<file path="config.mk">
export PLATFORM = asap7
export DESIGN_NAME = wb_write_sequencer
export DESIGN_NICKNAME = d
export VERILOG_FILES = /design/src/rtl/wb_write_sequencer.sv
export SDC_FILE = /design/constraint.sdc
export NUM_CORES = 1
export LEC_CHECK = 0
export ABC_AREA = 1
export BUFFER_PORTS_ARGS = -buffer_cell BUFx2_ASAP7_75t_R
export CORE_UTILIZATION = 44
export CORNER = BC
export CTS_CLUSTER_DIAMETER = 10
export DETAILED_ROUTE_END_ITERATION = 10
export PLACE_DENSITY = 0.71
export SKIP_LAST_GASP = 1
export SYNTH_ARGS = -nofsm -noshare
export SYNTH_HDL_FRONTEND = slang
export SYNTH_SLANG_ARGS = --single-unit
</file>
<file path="constraint.sdc">
# times in ps, capacitances in fF
create_clock -name clk -period 170 [get_ports clk]
set_input_delay 8.5 -clock clk [delete_from_list [all_inputs] [get_ports clk]]
set_output_delay 8.5 -clock clk [all_outputs]
set_load 2 [all_outputs]
</file>
<file path="src/rtl/wb_write_sequencer.sv">
// Write-back sequencer for the Y86-64 SEQ register file: issues up to two writes per retired record.
// Define WB_EXT_PORT_EN to let an external loader/debug writer use the port in IDLE/DONE cycles.
module wb_write_sequencer #(
  parameter int DATA_W = 64,
  parameter int RID_W  = 4,
  parameter int RSP_ID = 4
) (
  input  logic              clk,
  input  logic              rst_n,
  input  logic              in_valid,
  output logic              in_ready,
  input  logic [3:0]        icode,
  input  logic              cnd,
  input  logic [RID_W-1:0]  rA,
  input  logic [RID_W-1:0]  rB,
  input  logic [DATA_W-1:0] valE,
  input  logic [DATA_W-1:0] valM,
  output logic              rf_we,
  output logic [RID_W-1:0]  rf_waddr,
  output logic [DATA_W-1:0] rf_wdata,
  output logic              wb_done,
  input  logic              ext_req,
  input  logic [RID_W-1:0]  ext_addr,
  input  logic [DATA_W-1:0] ext_data,
  output logic              ext_gnt,
  output logic [1:0]        dbg_state
);

  // Handshake: a record transfers on a rising edge where in_valid && in_ready.
  // in_ready is high only in IDLE and never depends on in_valid.
  typedef enum logic [1:0] {IDLE = 2'd0, WR_E = 2'd1, WR_M = 2'd2, DONE = 2'd3} state_t;

  localparam logic [RID_W-1:0] RNONE = '1;
  localparam logic [RID_W-1:0] RSP   = RID_W'(RSP_ID);

  state_t              state_q, state_d;
  logic [3:0]          icode_q, icode_d;
  logic                cnd_q, cnd_d;
  logic [RID_W-1:0]    ra_q, ra_d, rb_q, rb_d;
  logic [DATA_W-1:0]   vale_q, vale_d, valm_q, valm_d;
  logic [RID_W-1:0]    waddr_q, waddr_d;
  logic [DATA_W-1:0]   wdata_q, wdata_d;

  function automatic logic [RID_W-1:0] e_addr(input logic [3:0] ic, input logic [RID_W-1:0] rb);
    case (ic)
      4'h8, 4'h9, 4'hA, 4'hB: e_addr = RSP;
      default:                e_addr = rb;
    endcase
  endfunction

  function automatic logic e_write(input logic [3:0] ic, input logic c, input logic [RID_W-1:0] rb);
    case (ic)
      4'h2:                         e_write = c;
      4'h3, 4'h6:                   e_write = 1'b1;
      4'h8, 4'h9, 4'hA, 4'hB:       e_write = 1'b1;
      default:                      e_write = 1'b0;
    endcase
    if (e_addr(ic, rb) == RNONE) e_write = 1'b0;
  endfunction

  function automatic logic m_write(input logic [3:0] ic, input logic [RID_W-1:0] ra);
    m_write = ((ic == 4'h5) || (ic == 4'hB)) && (ra != RNONE);
  endfunction

  always_comb begin
    state_d  = state_q;
    icode_d  = icode_q;
    cnd_d    = cnd_q;
    ra_d     = ra_q;
    rb_d     = rb_q;
    vale_d   = vale_q;
    valm_d   = valm_q;
    rf_we    = 1'b0;
    rf_waddr = waddr_q;
    rf_wdata = wdata_q;
    ext_gnt  = 1'b0;

    case (state_q)
      IDLE: begin
        if (in_valid) begin
          icode_d = icode;
          cnd_d   = cnd;
          ra_d    = rA;
          rb_d    = rB;
          vale_d  = valE;
          valm_d  = valM;
          // Decode the incoming record now so its first write lands the very next cycle.
          if (e_write(icode, cnd, rB))   state_d = WR_E;
          else if (m_write(icode, rA))   state_d = WR_M;
          else                           state_d = DONE;
        end
      end
      WR_E: begin
        rf_we    = 1'b1;
        rf_waddr = e_addr(icode_q, rb_q);
        rf_wdata = vale_q;
        state_d  = m_write(icode_q, ra_q) ? WR_M : DONE;
      end
      WR_M: begin
        rf_we    = 1'b1;
        rf_waddr = ra_q;
        rf_wdata = valm_q;
        state_d  = DONE;
      end
      DONE: state_d = IDLE;
      default: state_d = IDLE;
    endcase

`ifdef WB_EXT_PORT_EN
    if (ext_req && ((state_q == IDLE) || (state_q == DONE))) begin
      ext_gnt  = 1'b1;
      rf_we    = (ext_addr != RNONE);
      rf_waddr = ext_addr;
      rf_wdata = ext_data;
    end
`endif

    waddr_d = rf_we ? rf_waddr : waddr_q;
    wdata_d = rf_we ? rf_wdata : wdata_q;
  end

`ifndef WB_EXT_PORT_EN
  logic unused_ext;
  assign unused_ext = ^{ext_req, ext_addr, ext_data};
`endif

  always_ff @(posedge clk or negedge rst_n) begin
    if (!rst_n) begin
      state_q <= IDLE;
      icode_q <= '0;
      cnd_q   <= 1'b0;
      ra_q    <= '0;
      rb_q    <= '0;
      vale_q  <= '0;
      valm_q  <= '0;
      waddr_q <= '0;
      wdata_q <= '0;
    end else begin
      state_q <= state_d;
      icode_q <= icode_d;
      cnd_q   <= cnd_d;
      ra_q    <= ra_d;
      rb_q    <= rb_d;
      vale_q  <= vale_d;
      valm_q  <= valm_d;
      waddr_q <= waddr_d;
      wdata_q <= wdata_d;
    end
  end

  assign in_ready  = (state_q == IDLE);
  assign wb_done   = (state_q == DONE);
  assign dbg_state = state_q;

endmodule

</file>
# After elaboration in Yosys (flattened, before gate mapping)
# Index checks and enable logic that the tools add are counted.
[op_classes]
n_mux = 16
n_reduce_logical = 10
eq_ne = 20
[op_table]
columns = ["cell", "n"]
rows = [
  ["one-hot mux 64 bit (2 select lines)", 1],
  ["equality test 4 bit (second input constant)", 9],
  ["two-way mux 4 bit", 4],
  ["equality test 4 x 3 -> 1 bit (second input constant)", 3],
  ["equality test 4 x 2 -> 1 bit (second input constant)", 2],
  ["inequality test 4 bit (second input constant)", 2],
  ["one-hot mux 2 bit (4 select lines)", 1],
  ["one-hot mux 4 bit (2 select lines)", 1],
  ["OR reduction 4 bit", 2],
  ["two-way mux 1 bit", 6],
  ["OR reduction 6 bit", 1],
  ["equality test 2 bit (second input constant)", 2],
  ["two-way mux 2 bit", 2],
  ["equality test 2 x 1 -> 1 bit (second input constant)", 1],
  ["logical AND 1 bit", 2],
  ["logical NOT 2 bit", 1],
  ["logical OR 1 bit", 2],
  ["inequality test 2 bit (second input constant)", 1],
  ["one-hot mux 1 bit (2 select lines)", 1],
  ["AND reduction 2 bit", 1],
  ["OR reduction 2 bit", 1],
]
[totals]
inputBits = 213
reg_bits = 210
output_inout_bits = 74
elab_cells = 54

# Longest topological paths before layout
# Gate-level depths: netlist (run 1).
[depth]
word_depth = 12
depth_mapped = 8
depth_no_buf = 6

# Worst setup path after synthesis (run 1)
# Ideal clock, no wire load.
[synth_timing]
kind = "reg-to-output"
start = "register state_q[0], in the netlist dbg_state[0]"
end = "output rf_wdata[54]"
setup_slack_ps = 5.4
n_path_buf = 3
stages_incl_launch_ff = 8
t_arrival_ps = 156.1
path_cell_list = "DFFASRHQNx1 -> BUFx6f -> INVx2 -> NOR2x1 -> NOR2x2 -> BUFx12f -> BUFx12f -> AO221x1"
[synth_between]
elab_chain_len = 2
[synth_lines]
columns = ["element", "line", "source"]
rows = [
  ["start, declared", "36", "state_t state_q, state_d;"],
  ["start signal, assigned", "139", "state_q <= state_d;"],
  ["equality test 2 bit or equality test 2 x 1 -> 1 bit (tied branches)", "78", "case (state_q)"],
  ["one-hot mux 64 bit (2 select lines) *", "78", ""],
  ["end, declared", "20", "output logic [DATA_W-1:0] rf_wdata,"],
]
# Every way passes the cells marked *; elsewhere a longest branch is shown, timed or not.

# Final worst setup path (run 1)
[layout_timing]
start = "register state_q[0], in the netlist dbg_state[0]"
end = "output rf_wdata[46]"
# The elaborated chain is that of the path after synthesis.

==> impl_metrics.json, run 1 <==
{
  "numCtsBuffers": 25,
  "yosysWarnings": 1,
  "path_class": "reg -> out",
  "fmax_ghz": 3.95,
  "initial_core_util_pct": 44.8,
  "relSlewSlack_pct": 34.9,
  "wl_per_cell_um": 2.19,
  "grt.overflow.total": 0,
  "dp_hpwl_um": 2510,
  "total_leakage_power_nw": 121,
  "diodes": 0,
  "final_util_pct": 69.8,
  "clk_latency_ps": 73,
  "routed-via-count": 15389,
  "ir_drop_mv": 16.5,
  "multi_input_area_sq_um": 54.7,
  "syn_area_per_cell_sq_um": 0.147,
  "port_buffers": 216,
  "rsz0062_at_grt": "true",
  "synth.largest_area_cell": "DFFASRHQNx1",
  "drive_gt1_share_pct": 45.6,
  "drt-initial-drc-count": 528,
  "cts_tree": "done",
  "synth_top_flop_cell": "DFFASRHQNx1",
  "layout_common_cells": "BUFx2 (764), INVx1 (212), DFFASRHQNx1 (210), TIEHIx1 (210), AND3x1 (206)",
  "fin_crit_ps": 253,
  "failed_checks": "setup timing",
  "antenna_left": 0,
  "worst_setup_path_start_kind": "flip-flop",
  "regArea_sq_um": 79.6,
  "rr_endpoint": "ra_q[1]",
  "status": "complete, but fails checks",
  "final-hold-violation-count": 0,
  "cap_violations": 0,
  "worst_pin_slew_ps": 208,
  "drt_first_pass_iters": 5,
  "cp_max_fo": 16,
  "syn_inst": 1041,
  "core_sq_um": 341,
  "yosysSeqAreaShare_pct": 52.2,
  "gp_congestion": 0.560,
  "grt_max_degree": 76,
  "fin_ws_ps": -83.3,
  "synth_seq_cells": 210,
  "cts_sinks": 210,
  "wl_um": 4890,
  "htree_levels": 1,
  "final_common_cell": "BUFx2",
  "ff2ff_path_depth": 8,
  "grt_pass1_wl_um": 6430,
  "power_density_nw_per_um2": 47800,
  "min_period_over_period_pct": 149,
  "cp_data_required_time_ps": 162,
  "synthesis.area_sq_um": 153,
  "synth_area_leaders": "DFFASRHQNx1 (52%), AO221x1 (13%), AND3x1 (12%)",
  "tns_ps": -11777,
  "maxSlewViolCount": 0,
  "crit_end": "rf_wdata[46]",
  "dp_slack_ps": -14.5,
  "async_flop_share_pct": 100,
  "r2r_start": "dbg_state[0]",
  "finClkSkew_ps": 5.32,
  "worstSetupEndpointType": "primary output",
  "drcViolationCount": 0,
  "hold_path.class": "in -> reg",
  "reg2reg_slack_ps": -48,
  "yosysUniqueCellTypes": 24,
  "gr-usage-all-layers_pct": 11.5,
  "area_growth_pct": 56.0,
  "rows": 68,
  "setup.worst_path.start": "dbg_state[0]",
  "routed_via_density": 6.90,
  "yosysTopAreaCellShare_pct": 52.2,
  "clk_pin_slew_ps": 13,
  "die_x_um": 20.6,
  "die_area_sq_um": 425,
  "io_pins": 287,
  "grt_pass1_vias": 12773,
  "crit_arrival_ps": 245,
  "clockRootBuffer": "BUFx4",
  "setup_violations": 255,
  "fillers": 1429,
  "die_h_um": 20.6,
  "cts_buffer_depth": 3,
  "final_nets": 2289
}
## area by class of cell
class                      instances  area share, %
clock inverter                     2         0.0612
multi-input combinational        523           23.0
inverter                         215           3.98
tap                              136           1.67
tie                              211           3.88
sequential                       210           33.4
timing repair buffer             890           31.4
clock buffer                      43           2.65
## stage by stage
step / hold WS, ps / instances / power (mW) / area, sq um
after floorplan: -8.40 / 1250 / 7.50 / 162
after global placement: 26.6 / 1566 / 8.41 / 179
after detailed placement: 25.6 / 1566 / 8.46 / 179
after CTS: -21.3 / 1978 / 10.9 / 217
after global routing: 1.88 / 2230 / 11.7 / 238
final: 4.73 / 2230 / 11.4 / 238
## how the worst min path moves through the flow
stage / start / end / slack (ps) / depth (start not counted)
floorplan: rst_n / dbg_state[0] / -8 / 0
global placement: rst_n / icode_q[1] / 27 / 1
detailed placement: rst_n / icode_q[3] / 26 / 1
CTS: valE[1] / vale_q[1] / -21 / 5
global route: icode[1] / icode_q[1] / 2 / 6
finish: icode[1] / icode_q[1] / 5 / 6
## cell usage after synthesis (all sizes together) (2+ instances only)
master,instances
AND2,5
AOI21,5
BUF,91
AO221,136
DFFASRHQN,210
AND3,206
OAI21,3
OA21,2
INV,215
NAND2,12
NOR2,13
AO21,139
## report_power, final
part           switching (mW)  internal (mW)
logic                    3.19           3.26
clock network           0.678          0.931
registers               0.289           3.02
## logic make-up (layout without fill, tap and decap cells)
kind of cell / Yosys count / after routing / share of synthesized area (%)
buf+inv: 306 / 1150 / 12.2
compound gates: 286 / 286 / 21.8
simple gates: 237 / 237 / 13.8
flops: 210 / 210 / 52.2
other cells: 2 / 211 / 0.0573
## sequential cells by signal (all words and copies together) (netlist names)
signal and flops:
dbg_state 2, icode_q 4, ra_q 4, rb_q 4
vale_q 64, valm_q 64, waddr_q 4, wdata_q 64
## worst max-delay path: stages (launching register included)
cell	delay (ps)
DFFASRHQNx1	51
BUFx6f	19
NOR2x2	9
NOR2x2	11
BUFx6f	18
BUFx6f	19
AO221x1	25
BUFx2	17
## what timing repair did
action                                 in CTS  in global routing
setup buffers                              20                  4
pin swaps                                  42                 80
gates cloned                               17                  9
setup endpoints to repair                 216                266
hold buffers                              330                242
resized for setup                          62                 68
endpoints found under the hold margin     352                121
## routing by layer
layer / vias to the layer above / routed length (um) / share of wire (%) / track usage (%)
M1: 5456 / - / - / -
M2: 8109 / 1420 / 29 / 25.5
M3: 1560 / 2580 / 53 / 24.7
M4: 262 / 635 / 13 / 2.38
M5: 2 / 258 / 5.3 / 3.57
M6: 0 / 0 / 0 / 0.0147
M7: - / 0 / 0 / 0.0790
Power figures use the tool's default switching activity.
==> inputs of run 2 (changes only) <==
--- a/config.mk
+++ b/config.mk
@@ -7,11 +7,10 @@
 export LEC_CHECK = 0
 export ABC_AREA = 1
 export BUFFER_PORTS_ARGS = -buffer_cell BUFx2_ASAP7_75t_R
-export CORE_UTILIZATION = 44
+export CORE_UTILIZATION = 50
 export CORNER = BC
-export CTS_CLUSTER_DIAMETER = 10
 export DETAILED_ROUTE_END_ITERATION = 10
-export PLACE_DENSITY = 0.71
+export PLACE_DENSITY = 0.79
 export SKIP_LAST_GASP = 1
 export SYNTH_ARGS = -nofsm -noshare
 export SYNTH_HDL_FRONTEND = slang
==> run 2 against run 1 <==
  * The flow still finishes with violations (setup timing)
  * Clock power shrank 3%
  * Total power grew 0.94%
  * Global-route usage grew 1.9 points
  * Routed wire length grew 10%
  * Utilization grew 9.4 points
  * Non-clock buffer count grew 6
  * Final cell count shrank 0.22%
  * Largest cell class unchanged
==> impl_metrics.json, run 2 (synthesis results as in run 1) <==
{
  "drt_first_pass_iters": 5,
  "rsz0062_at_grt": "true",
  "hold_path.class": "in -> reg",
  "crit_arrival_ps": 254,
  "die_area_sq_um": 379,
  "routed-via-count": 16088,
  "rows": 64,
  "final_nets": 2295,
  "min_period_over_period_pct": 154,
  "path_class": "reg -> out",
  "wl_um": 5390,
  "grt.overflow.total": 0,
  "final-hold-violation-count": 0,
  "cts_buffer_depth": 3,
  "maxSlewViolCount": 0,
  "layout_common_cells": "BUFx2 (774), INVx1 (213), DFFASRHQNx1 (210), TIEHIx1 (210), AND3x1 (206)",
  "dr_wl_m3_um": 2860,
  "clk_pin_slew_ps": 13,
  "fillers": 1045,
  "grt_pass1_wl_um": 6660,
  "setup_violations": 246,
  "worstSetupEndpointType": "primary output",
  "wl_per_cell_um": 2.42,
  "fin_ws_ps": -92.3,
  "clk_latency_ps": 72,
  "grt_pass1_vias": 13078,
  "cp_data_required_time_ps": 162,
  "diodes": 0,
  "ir_drop_mv": 22.7,
  "ff2ff_path_depth": 9,
  "relSlewSlack_pct": 56.5,
  "die_h_um": 19.5,
  "cap_violations": 0,
  "cts_sinks": 210,
  "top_regs": "vale_q: 64 flops, valm_q: 64 flops, wdata_q: 64 flops",
  "io_pins": 287,
  "wl_m2_um": 1370,
  "finClkSkew_ps": 5.11,
  "cp_max_fo": 40,
  "dp_slack_ps": -9.06,
  "power_density_nw_per_um2": 48100,
  "failed_checks": "setup timing",
  "drcViolationCount": 0,
  "worst_setup_path_start_kind": "flip-flop",
  "status": "complete, but fails checks",
  "antenna_left": 0,
  "numCtsBuffers": 25,
  "grt_max_degree": 52,
  "core_sq_um": 301,
  "clockRootBuffer": "BUFx4",
  "worst_pin_slew_ps": 139,
  "drive_gt1_share_pct": 45.4,
  "total_leakage_power_nw": 122,
  "cts_tree": "done",
  "final_common_cell": "BUFx2",
  "fmax_ghz": 3.81,
  "area_growth_pct": 56.4,
  "initial_core_util_pct": 50.6,
  "routed_via_density": 7.23,
  "port_buffers": 216,
  "holdPathStages": 7,
  "wl_m4_um": 836,
  "fin_crit_ps": 262,
  "dp_hpwl_um": 2450,
  "drt-initial-drc-count": 569,
  "htree_levels": 1,
  "gr-usage-all-layers_pct": 13.5,
  "postPlaceCellArea_sq_um": 180,
  "gp_congestion": 0.553,
  "final_design_area_no_fill_sq_um": 239,
  "die_x_um": 19.5
}
-- run 2: final cells by class --
| type | count | area, sq um | area share, % |
|---|---|---|---|
| flip-flops and latches | 210 | 79.6 | 33.4 |
| repair buffers | 896 | 76.0 | 31.8 |
| multi-input cells | 523 | 54.5 | 22.8 |
| inverters | 215 | 9.46 | 3.96 |
| tie cells | 211 | 9.23 | 3.87 |
| clock buffers | 40 | 5.96 | 2.50 |
| well taps | 128 | 3.73 | 1.56 |
| clock inverters | 2 | 0.175 | 0.0733 |
-- run 2: what timing repair did --
| item | in CTS | in global routing |
|---|---|---|
| pin swaps | 74 | 36 |
| setup buffers | 18 | 4 |
| setup endpoints to repair | 219 | 239 |
| hold buffers | 331 | 240 |
| endpoints found under the hold margin | 295 | 120 |
| resized for setup | 119 | 47 |
| gates cloned | 24 | 10 |
-- run 2: worst paths after layout --
check | startpoint | endpoint | slack (ps)
worst max-delay path | dbg_state[0] | rf_wdata[28] | -92
worst min-delay path | cnd | dbg_state[1] | 2
worst max register to register | dbg_state[0] | vale_q[58] | -46
worst min register to register | vale_q[28] | vale_q[28] | 47
max in group asynchronous | rst_n | rb_q[3] | 104
min in group asynchronous | rst_n | vale_q[39] | 11
-- run 2: critical path, cell delays in order (launching register included) --
cell and delay (ps):
DFFASRHQNx1 50, BUFx3 21, NOR2x2 10, NOR2x2 13
BUFx10 23, AO221x1 31, BUFx2 17
-- run 2: per-layer routing --
layer	track usage, %	vias to the layer above	share of wire, %
M6	0	2	0
M2	29.6	8282	25
M4	2.93	341	15
M3	29.0	1996	53
M5	4.21	2	6.0
M7	0	-	0.056
M1	-	5465	-
-- run 2: metrics by stage --
step	std cells	utilization (%)	hold WS, ps	total power, mW	setup TNS [ps]
after floorplan	1250	-	-8.40	7.50	0
after global placement	1565	59.6	25.4	8.39	-554
after detailed placement	1565	59.6	26.6	8.46	-797
after CTS	1978	72.4	-19.6	10.9	-9895
after global routing	2225	79.2	0.816	11.7	-12348
final	2225	79.2	2.49	11.5	-11490
-- run 2: power breakdown --
part / switching (mW) / internal [mW]
logic: 3.33 / 3.26
registers: 0.305 / 3.02
clock network: 0.687 / 0.876
total: 4.32 / 7.16
